$ cat src/rtl/pll_lock_sequencer_pkg.sv
// Shared definitions for the PLL lock sequencer.
//   pll_state_e : state encodings, also driven out on the 3-bit state port
//   clog2       : elaboration-time ceiling log2, used to size the dwell counter
package pll_seq_pkg;

  typedef enum logic [2:0] {
    ST_PLL_RST   = 3'd0,
    ST_WAIT_LOCK = 3'd1,
    ST_STABLE    = 3'd2,
    ST_RUN       = 3'd3,
    ST_FAULT     = 3'd4
  } pll_state_e;

  // Number of bits needed to hold values 0..v-1 (at least 1).
  function automatic int clog2(input int v);
    int r;
    r = 0;
    for (int x = v - 1; x > 0; x = x >> 1) r++;
    return (r < 1) ? 1 : r;
  endfunction

endpackage

$ cat src/rtl/pll_lock_sequencer_if.sv
// Status/control bundle between the lock sequencer and its surroundings.
//   locked          : raw PLL LOCK (asynchronous to the reference clock)
//   restart         : one-cycle request to re-run the whole sequence
//   pll_resetb      : PLL RESETB, low holds the PLL in reset
//   sys_reset       : system reset request, high until lock is qualified
//   ready / fault   : RUN / FAULT indicators
//   state           : current state encoding
//   retries         : PLL reset retries used in the current attempt
//   lock_loss_count : saturating count of lock losses seen while running
// slave is the sequencer side, master is the side that owns locked/restart.
interface pll_lock_sequencer_if;
  logic       locked;
  logic       restart;
  logic       pll_resetb;
  logic       sys_reset;
  logic       ready;
  logic       fault;
  logic [2:0] state;
  logic [3:0] retries;
  logic [7:0] lock_loss_count;

  modport slave (
    input  locked, restart,
    output pll_resetb, sys_reset, ready, fault, state, retries, lock_loss_count
  );

  modport master (
    output locked, restart,
    input  pll_resetb, sys_reset, ready, fault, state, retries, lock_loss_count
  );
endinterface

$ cat src/rtl/pll_lock_sequencer_sync2.sv
// Two-flop synchronizer for a single asynchronous level.
//   clk : destination clock
//   rst : synchronous active-high reset, clears both flops to 0
//   d   : asynchronous input
//   q   : synchronized output (second flop)
module sync2 (
  input  logic clk,
  input  logic rst,
  input  logic d,
  output logic q
);

  logic meta;

  always_ff @(posedge clk) begin
    if (rst) begin
      meta <= 1'b0;
      q    <= 1'b0;
    end else begin
      meta <= d;
      q    <= meta;
    end
  end

endmodule

$ cat src/rtl/pll_lock_sequencer.sv
// Power-up / re-lock sequencer for the iCE40 system PLL.
// Pulses PLL RESETB, waits for LOCK, qualifies it for LOCK_STABLE cycles and
// only then releases the system reset request. A PLL that does not lock within
// LOCK_TIMEOUT is reset again, up to MAX_RETRIES times, after which FAULT is
// latched. Lock losses while running are counted (saturating) and the PLL is
// left to re-lock on its own.
//   clock_in : 24 MHz reference, the only clock
//   reset    : synchronous, active-high
//   bus      : pll_lock_sequencer_if.slave (locked/restart in, status out)
module pll_lock_sequencer
  import pll_seq_pkg::*;
#(
  parameter int RESET_PULSE  = 16,
  parameter int LOCK_TIMEOUT = 24000,
  parameter int LOCK_STABLE  = 2400,
  parameter int MAX_RETRIES  = 3
) (
  input  logic                 clock_in,
  input  logic                 reset,
  pll_lock_sequencer_if.slave  bus
);

  localparam int MAX_P   = (RESET_PULSE > LOCK_TIMEOUT)
                           ? ((RESET_PULSE > LOCK_STABLE) ? RESET_PULSE : LOCK_STABLE)
                           : ((LOCK_TIMEOUT > LOCK_STABLE) ? LOCK_TIMEOUT : LOCK_STABLE);
  localparam int CNT_RAW = clog2(MAX_P);
  localparam int CNT_W   = (CNT_RAW < 16) ? 16 : CNT_RAW;

  localparam logic [CNT_W-1:0] RST_LAST  = CNT_W'(RESET_PULSE - 1);
  localparam logic [CNT_W-1:0] TO_LAST   = CNT_W'(LOCK_TIMEOUT - 1);
  localparam logic [CNT_W-1:0] STB_LAST  = CNT_W'(LOCK_STABLE - 1);
  localparam logic [3:0]       RETRY_MAX = 4'(MAX_RETRIES);

  logic             lock_s;
  pll_state_e       state_q, state_d;
  logic [CNT_W-1:0] cnt_q, cnt_d;
  logic [3:0]       retries_q, retries_d;
  logic [7:0]       llc_q, llc_d;
  logic             pll_resetb_q, pll_resetb_d;
  logic             sys_reset_q, sys_reset_d;
  logic             ready_q, ready_d;
  logic             fault_q, fault_d;

  sync2 u_lock_sync (
    .clk (clock_in),
    .rst (reset),
    .d   (bus.locked),
    .q   (lock_s)
  );

  // State register: FSM state, dwell counter, retry/loss counters and the
  // registered output decode all update on the same edge.
  always_ff @(posedge clock_in) begin
    if (reset) begin
      state_q      <= ST_PLL_RST;
      cnt_q        <= '0;
      retries_q    <= '0;
      llc_q        <= '0;
      pll_resetb_q <= 1'b0;
      sys_reset_q  <= 1'b1;
      ready_q      <= 1'b0;
      fault_q      <= 1'b0;
    end else begin
      state_q      <= state_d;
      cnt_q        <= cnt_d;
      retries_q    <= retries_d;
      llc_q        <= llc_d;
      pll_resetb_q <= pll_resetb_d;
      sys_reset_q  <= sys_reset_d;
      ready_q      <= ready_d;
      fault_q      <= fault_d;
    end
  end

  // Next-state logic. restart overrides every transition.
  always_comb begin
    state_d   = state_q;
    retries_d = retries_q;
    llc_d     = llc_q;
    cnt_d     = cnt_q + 1'b1;

    if (bus.restart) begin
      state_d   = ST_PLL_RST;
      retries_d = '0;
    end else begin
      case (state_q)
        ST_PLL_RST: begin
          if (cnt_q == RST_LAST) state_d = ST_WAIT_LOCK;
        end
        ST_WAIT_LOCK: begin
          if (lock_s) begin
            state_d = ST_STABLE;
          end else if (cnt_q == TO_LAST) begin
            if (retries_q == RETRY_MAX) begin
              state_d = ST_FAULT;
            end else begin
              retries_d = retries_q + 4'd1;
              state_d   = ST_PLL_RST;
            end
          end
        end
        ST_STABLE: begin
          // Any low sample restarts qualification via WAIT_LOCK.
          if (!lock_s) begin
            state_d = ST_WAIT_LOCK;
          end else if (cnt_q == STB_LAST) begin
            state_d   = ST_RUN;
            retries_d = '0;
          end
        end
        ST_RUN: begin
          // No PLL reset here: the iCE40 PLL re-acquires lock by itself.
          if (!lock_s) begin
            state_d = ST_WAIT_LOCK;
            if (llc_q != 8'hFF) llc_d = llc_q + 8'd1;
          end
        end
        ST_FAULT: begin
          state_d = ST_FAULT;
        end
        default: begin
          state_d = ST_PLL_RST;
        end
      endcase
    end

    // The counter is meaningless in RUN/FAULT, so hold it there rather than
    // let it toggle; it always restarts from 0 on entry to any state.
    if ((state_q == ST_RUN || state_q == ST_FAULT) && !bus.restart) cnt_d = cnt_q;
    if (bus.restart || (state_d != state_q)) cnt_d = '0;
  end

  // Output decode from next state, so outputs are registered and move with state.
  always_comb begin
    pll_resetb_d = !((state_d == ST_PLL_RST) || (state_d == ST_FAULT));
    sys_reset_d  = (state_d != ST_RUN);
    ready_d      = (state_d == ST_RUN);
    fault_d      = (state_d == ST_FAULT);
  end

  assign bus.pll_resetb      = pll_resetb_q;
  assign bus.sys_reset       = sys_reset_q;
  assign bus.ready           = ready_q;
  assign bus.fault           = fault_q;
  assign bus.state           = state_q;
  assign bus.retries         = retries_q;
  assign bus.lock_loss_count = llc_q;

endmodule

$ cat src/flat_wrapper.sv
// flat-port wrapper written by rule: the top's interface ports become plain ports
module pll_lock_sequencer_flat import pll_seq_pkg::*;
#(
  parameter int RESET_PULSE  = 16,
  parameter int LOCK_TIMEOUT = 24000,
  parameter int LOCK_STABLE  = 2400,
  parameter int MAX_RETRIES  = 3
)
  (clock_in, reset, bus_locked, bus_restart, bus_pll_resetb, bus_sys_reset, bus_ready, bus_fault, bus_state, bus_retries, bus_lock_loss_count);
  pll_lock_sequencer_if bus_i ();
  input  logic clock_in;
  input  logic reset;
  input wire logic [$bits(bus_i.locked)-1:0] bus_locked;
  input wire logic [$bits(bus_i.restart)-1:0] bus_restart;
  output wire logic [$bits(bus_i.pll_resetb)-1:0] bus_pll_resetb;
  output wire logic [$bits(bus_i.sys_reset)-1:0] bus_sys_reset;
  output wire logic [$bits(bus_i.ready)-1:0] bus_ready;
  output wire logic [$bits(bus_i.fault)-1:0] bus_fault;
  output wire logic [$bits(bus_i.state)-1:0] bus_state;
  output wire logic [$bits(bus_i.retries)-1:0] bus_retries;
  output wire logic [$bits(bus_i.lock_loss_count)-1:0] bus_lock_loss_count;
  assign bus_i.locked = bus_locked;
  assign bus_i.restart = bus_restart;
  assign bus_pll_resetb = bus_i.pll_resetb;
  assign bus_sys_reset = bus_i.sys_reset;
  assign bus_ready = bus_i.ready;
  assign bus_fault = bus_i.fault;
  assign bus_state = bus_i.state;
  assign bus_retries = bus_i.retries;
  assign bus_lock_loss_count = bus_i.lock_loss_count;
  pll_lock_sequencer #(.RESET_PULSE(RESET_PULSE), .LOCK_TIMEOUT(LOCK_TIMEOUT), .LOCK_STABLE(LOCK_STABLE), .MAX_RETRIES(MAX_RETRIES)) u_core (.clock_in(clock_in), .reset(reset), .bus(bus_i));
endmodule
$ cat config.mk
export PLATFORM = ihp-sg13g2
export DESIGN_NAME = pll_lock_sequencer_flat
export DESIGN_NICKNAME = d
export VERILOG_FILES = /design/src/rtl/pll_lock_sequencer_pkg.sv /design/src/rtl/pll_lock_sequencer_if.sv /design/src/rtl/pll_lock_sequencer_sync2.sv /design/src/rtl/pll_lock_sequencer.sv /design/src/flat_wrapper.sv
export SDC_FILE = /design/constraint.sdc
export NUM_CORES = 1
export LEC_CHECK = 0
export BUFFER_PORTS_ARGS = -buffer_cell sg13g2_buf_2
export CORE_MARGIN = 25
export CORE_UTILIZATION = 50
export DETAILED_ROUTE_END_ITERATION = 8
export PLACE_DENSITY = 0.81
export SETUP_SLACK_MARGIN = 0.02
export SLEW_MARGIN = 30
export SYNTH_ARGS = -nofsm -noshare
export SYNTH_HDL_FRONTEND = slang
export SYNTH_HIERARCHICAL = 1
export SYNTH_SLANG_ARGS = --single-unit
$ cat constraint.sdc
create_clock -name clock_in -period 1.36 [get_ports clock_in]
set_input_delay 0.068 -clock clock_in [delete_from_list [all_inputs] [get_ports clock_in]]
set_output_delay 0.068 -clock clock_in [all_outputs]
set_load 0.005 [all_outputs]
==> flow_metrics.env <==
export IMPL_status="complete, no violations"
export IMPL_gr_total_overflow=0
export IMPL_cp_required_ns=1.46
export IMPL_area_delta_synth_final_pct=20.7
export IMPL_startpoint_type="flop"
export IMPL_start_util=0.523
export IMPL_wl_per_cell_um=20.2
export IMPL_synthCells=226
export IMPL_htreeDepth=3
export IMPL_synth_comb_area_leader="simple AND/OR/NAND/NOR gates"
export IMPL_n_antenna_cell=0
export IMPL_die_area_um2=18600
export IMPL_period_share=0.948
export IMPL_ys_seq_elements=36
export IMPL_num_rows=22
export IMPL_maxSlewViolCount=0
export IMPL_drtIter0Drc=147
export IMPL_syn_area_um2=3720
export IMPL_avgSynthCellArea_um2=16.4
export IMPL_wirelength_metal2_um=3650
export IMPL_dpl_instance_area_um2=4200
export IMPL_postRouteAntennaNets=0
export IMPL_synth_compound_area_frac=0.118
export IMPL_crit_path_max_fanout=6
export IMPL_synth_seq_area_share=0.475
export IMPL_cap_violations=0
export IMPL_synth_area_mux_share=0
export IMPL_clockBufferDepth=2
export IMPL_clock_latency_ns=0.23
export IMPL_relSlewSlack=0.876
export IMPL_gp_congestion=0.467
export IMPL_grt_use_metal3=0.0735
export IMPL_gr_usage_all_layers=0.0492
export IMPL_grt_pass1_vias=1665
export IMPL_p_total_mw=1.97
export IMPL_finalSetupViolCount=0
export IMPL_synth_simple_area_share=0.298
export IMPL_fmax_ghz=0.776
export IMPL_via_count=1801
export IMPL_drive_gt1_frac=0.142
export IMPL_ios=23
export IMPL_well_tap_count=0
export IMPL_synth_cell_types=33
export IMPL_die_w_um=136
export IMPL_worst_pin_slew_ns=0.310
export IMPL_hold_path_class="input port to flop"
export IMPL_synth_xor_area_share=0.0508
export IMPL_dp_hpwl_um=5000
export IMPL_ys_warn_count=5
export IMPL_r2r_setup_slack_ns=0.07
export IMPL_utilization=0.631
export IMPL_dieHeight_um=136
export IMPL_cts_root_buf="buf_4"
export IMPL_finalNonFillerCells=317
export IMPL_grt_start_max_net_pins=9
export IMPL_finClkSkew_ns=0.00522
export IMPL_worstHoldStart="bus_restart"
export IMPL_top_usage_layer="Metal2"
export IMPL_post_place_cells=292
export IMPL_grt_first_pass_wirelength_um=10100
export IMPL_clock_sinks=36
export IMPL_first_pass_iters=4
export IMPL_antenna_found_initial=0
export IMPL_period_minus_slack_ns=1.29
export IMPL_drv_fanout=0
export IMPL_holdWs_ns=0.125
export IMPL_design_area_um2=4480
export IMPL_leakage_nw=183
export IMPL_cts_tree="built"
export IMPL_io_buffers=22
export IMPL_p_per_area_nw_per_um2=440
export IMPL_route_metal3_wl_um=2610
export IMPL_core_area_um2=7110
export IMPL_crit_arrival_ns=1.38
export IMPL_drc_errors=0
export IMPL_final_nets=319
export IMPL_dr_wl_metal4_um=121
export IMPL_finalHoldViolations=0
export IMPL_grt_use_metal4=0
export IMPL_metal2_usage=0.130
export IMPL_r2r_start="u_core/cnt_q[5]$_SDFFE_PP0N_"
export IMPL_crit_type="flop to flop"
export IMPL_cts_inserted_buffers=9
export IMPL_rsz0062_at_grt="yes"
export IMPL_startpoint="u_core/cnt_q[5]$_SDFFE_PP0N_"
export IMPL_clk_pin_slew_worst_paths_ns=0.04
export IMPL_max_vdd_ir_drop_mv=5.36
export IMPL_cp_end_kind="flop"
export IMPL_via_per_inst=5.68
export IMPL_routed_wl_um=6390
through the flow:
step | TNS, ns | setup WS [ns]
after detailed placement | 0 | 0.0236
final | 0 | 0.0711
after global routing | -0.00106 | -0.00106
after CTS | 0 | 0.0295
after global placement | 0 | 0.0622
after floorplan | 0 | 0.198
sequential cells by signal (all words and copies together), names as in the netlist:
name                        flops
u_core/bus.state                2
u_core/bus.lock_loss_count      8
u_core/bus.fault                1
u_core/u_lock_sync/meta         1
u_core/u_lock_sync/q            1
u_core/bus.retries              4
u_core/bus.pll_resetb           1
u_core/bus.sys_reset            1
u_core/cnt_q                   16
u_core/bus.ready                1
worst max-delay path, stage by stage (launching register included):
cell and delay (ns):
dfrbpq_1 0.24, nor2b_1 0.17, nand4_1 0.17, o21ai_1 0.17, buf_2 0.14, buf_1 0.15, a221oi_1 0.11
where the power goes:
group          internal [mW]  switching (mW)
sequential              1.43         0.00276
clock                  0.251           0.246
combinational         0.0143          0.0280
metal layers:
metal,vias up,part of all wire
Metal1,974,-
Metal2,789,0.57
Metal3,38,0.41
Metal4,0,0.019
Metal5,-,0
placed cells by master (no fill, tap or decap), types with 10 or more instances in the layout:
master	instances
dfrbpq_1	36
or3_1	11
buf_4	10
a221oi_1	10
buf_1	24
xnor2_1	12
inv_1	14
and2_1	14
nor2_1	20
buf_2	26
o21ai_1	19
tiehi	36
path summary, 6_finish.rpt:
check / end / depth (start not counted)
setup / recovery: u_core/cnt_q[11]$_SDFFE_PP0N_ / 6
hold / removal: u_core/bus.lock_loss_count[6]$_SDFFE_PP0P_ / 4
setup reg to reg: u_core/cnt_q[11]$_SDFFE_PP0N_ / 6
hold reg to reg: u_core/u_lock_sync/q$_SDFF_PP0_ / 1
what timing repair did:
item	in CTS	in global routing
resized for setup	1	2
hold endpoints to repair	1	1
setup endpoints to repair	6	17
pin swaps	0	7
setup buffers	0	10
gates cloned	0	0
hold buffers	1	1
cell families (layout without fill, tap and decap cells):
kind of cell	Yosys count	count (layout)
AND/OR/NAND/NOR	113	113
AO/OA/AOI/OAI	41	41
flip-flops	36	36
buffers and inverters	21	78
XOR/XNOR	13	13
other	2	36
area by class of cell:
type	instances	area (um^2)
Fill cell	371	2620
Sequential cell	36	1760
Multi-Input combinational cell	167	1750
Timing Repair Buffer	55	504
Tie cell	36	261
Clock buffer	9	131
Inverter	10	54.4
Clock inverter	4	21.8
Yosys cell counts:
master | number | area share
nand2_1 | 7 | 0.014
o21ai_1 | 19 | 0.046
nand4_1 | 9 | 0.026
and2_1 | 14 | 0.034
a221oi_1 | 10 | 0.039
tiehi | 2 | 0.0039
a21oi_1 | 8 | 0.020
or3_1 | 11 | 0.038
nor2_2 | 1 | 0.0029
nand2b_2 | 1 | 0.0039
nand3_1 | 8 | 0.020
buf_4 | 3 | 0.012
dfrbpq_1 | 36 | 0.47
nor4_1 | 8 | 0.023
nor2b_1 | 7 | 0.017
a22oi_1 | 2 | 0.0058
a21o_1 | 2 | 0.0068
nor3_1 | 7 | 0.017
or2_2 | 1 | 0.0029
buf_2 | 5 | 0.012
or3_2 | 1 | 0.0039
and4_1 | 3 | 0.012
nand2b_1 | 6 | 0.015
buf_16 | 1 | 0.012
buf_1 | 2 | 0.0039
and3_1 | 3 | 0.010
nor4_2 | 1 | 0.0059
nand3b_1 | 2 | 0.0068
xnor2_1 | 12 | 0.047
nor2_1 | 20 | 0.039
xor2_1 | 1 | 0.0039
inv_1 | 10 | 0.015
or2_1 | 3 | 0.0073
Note: power is estimated with default switching activity, not from simulation.
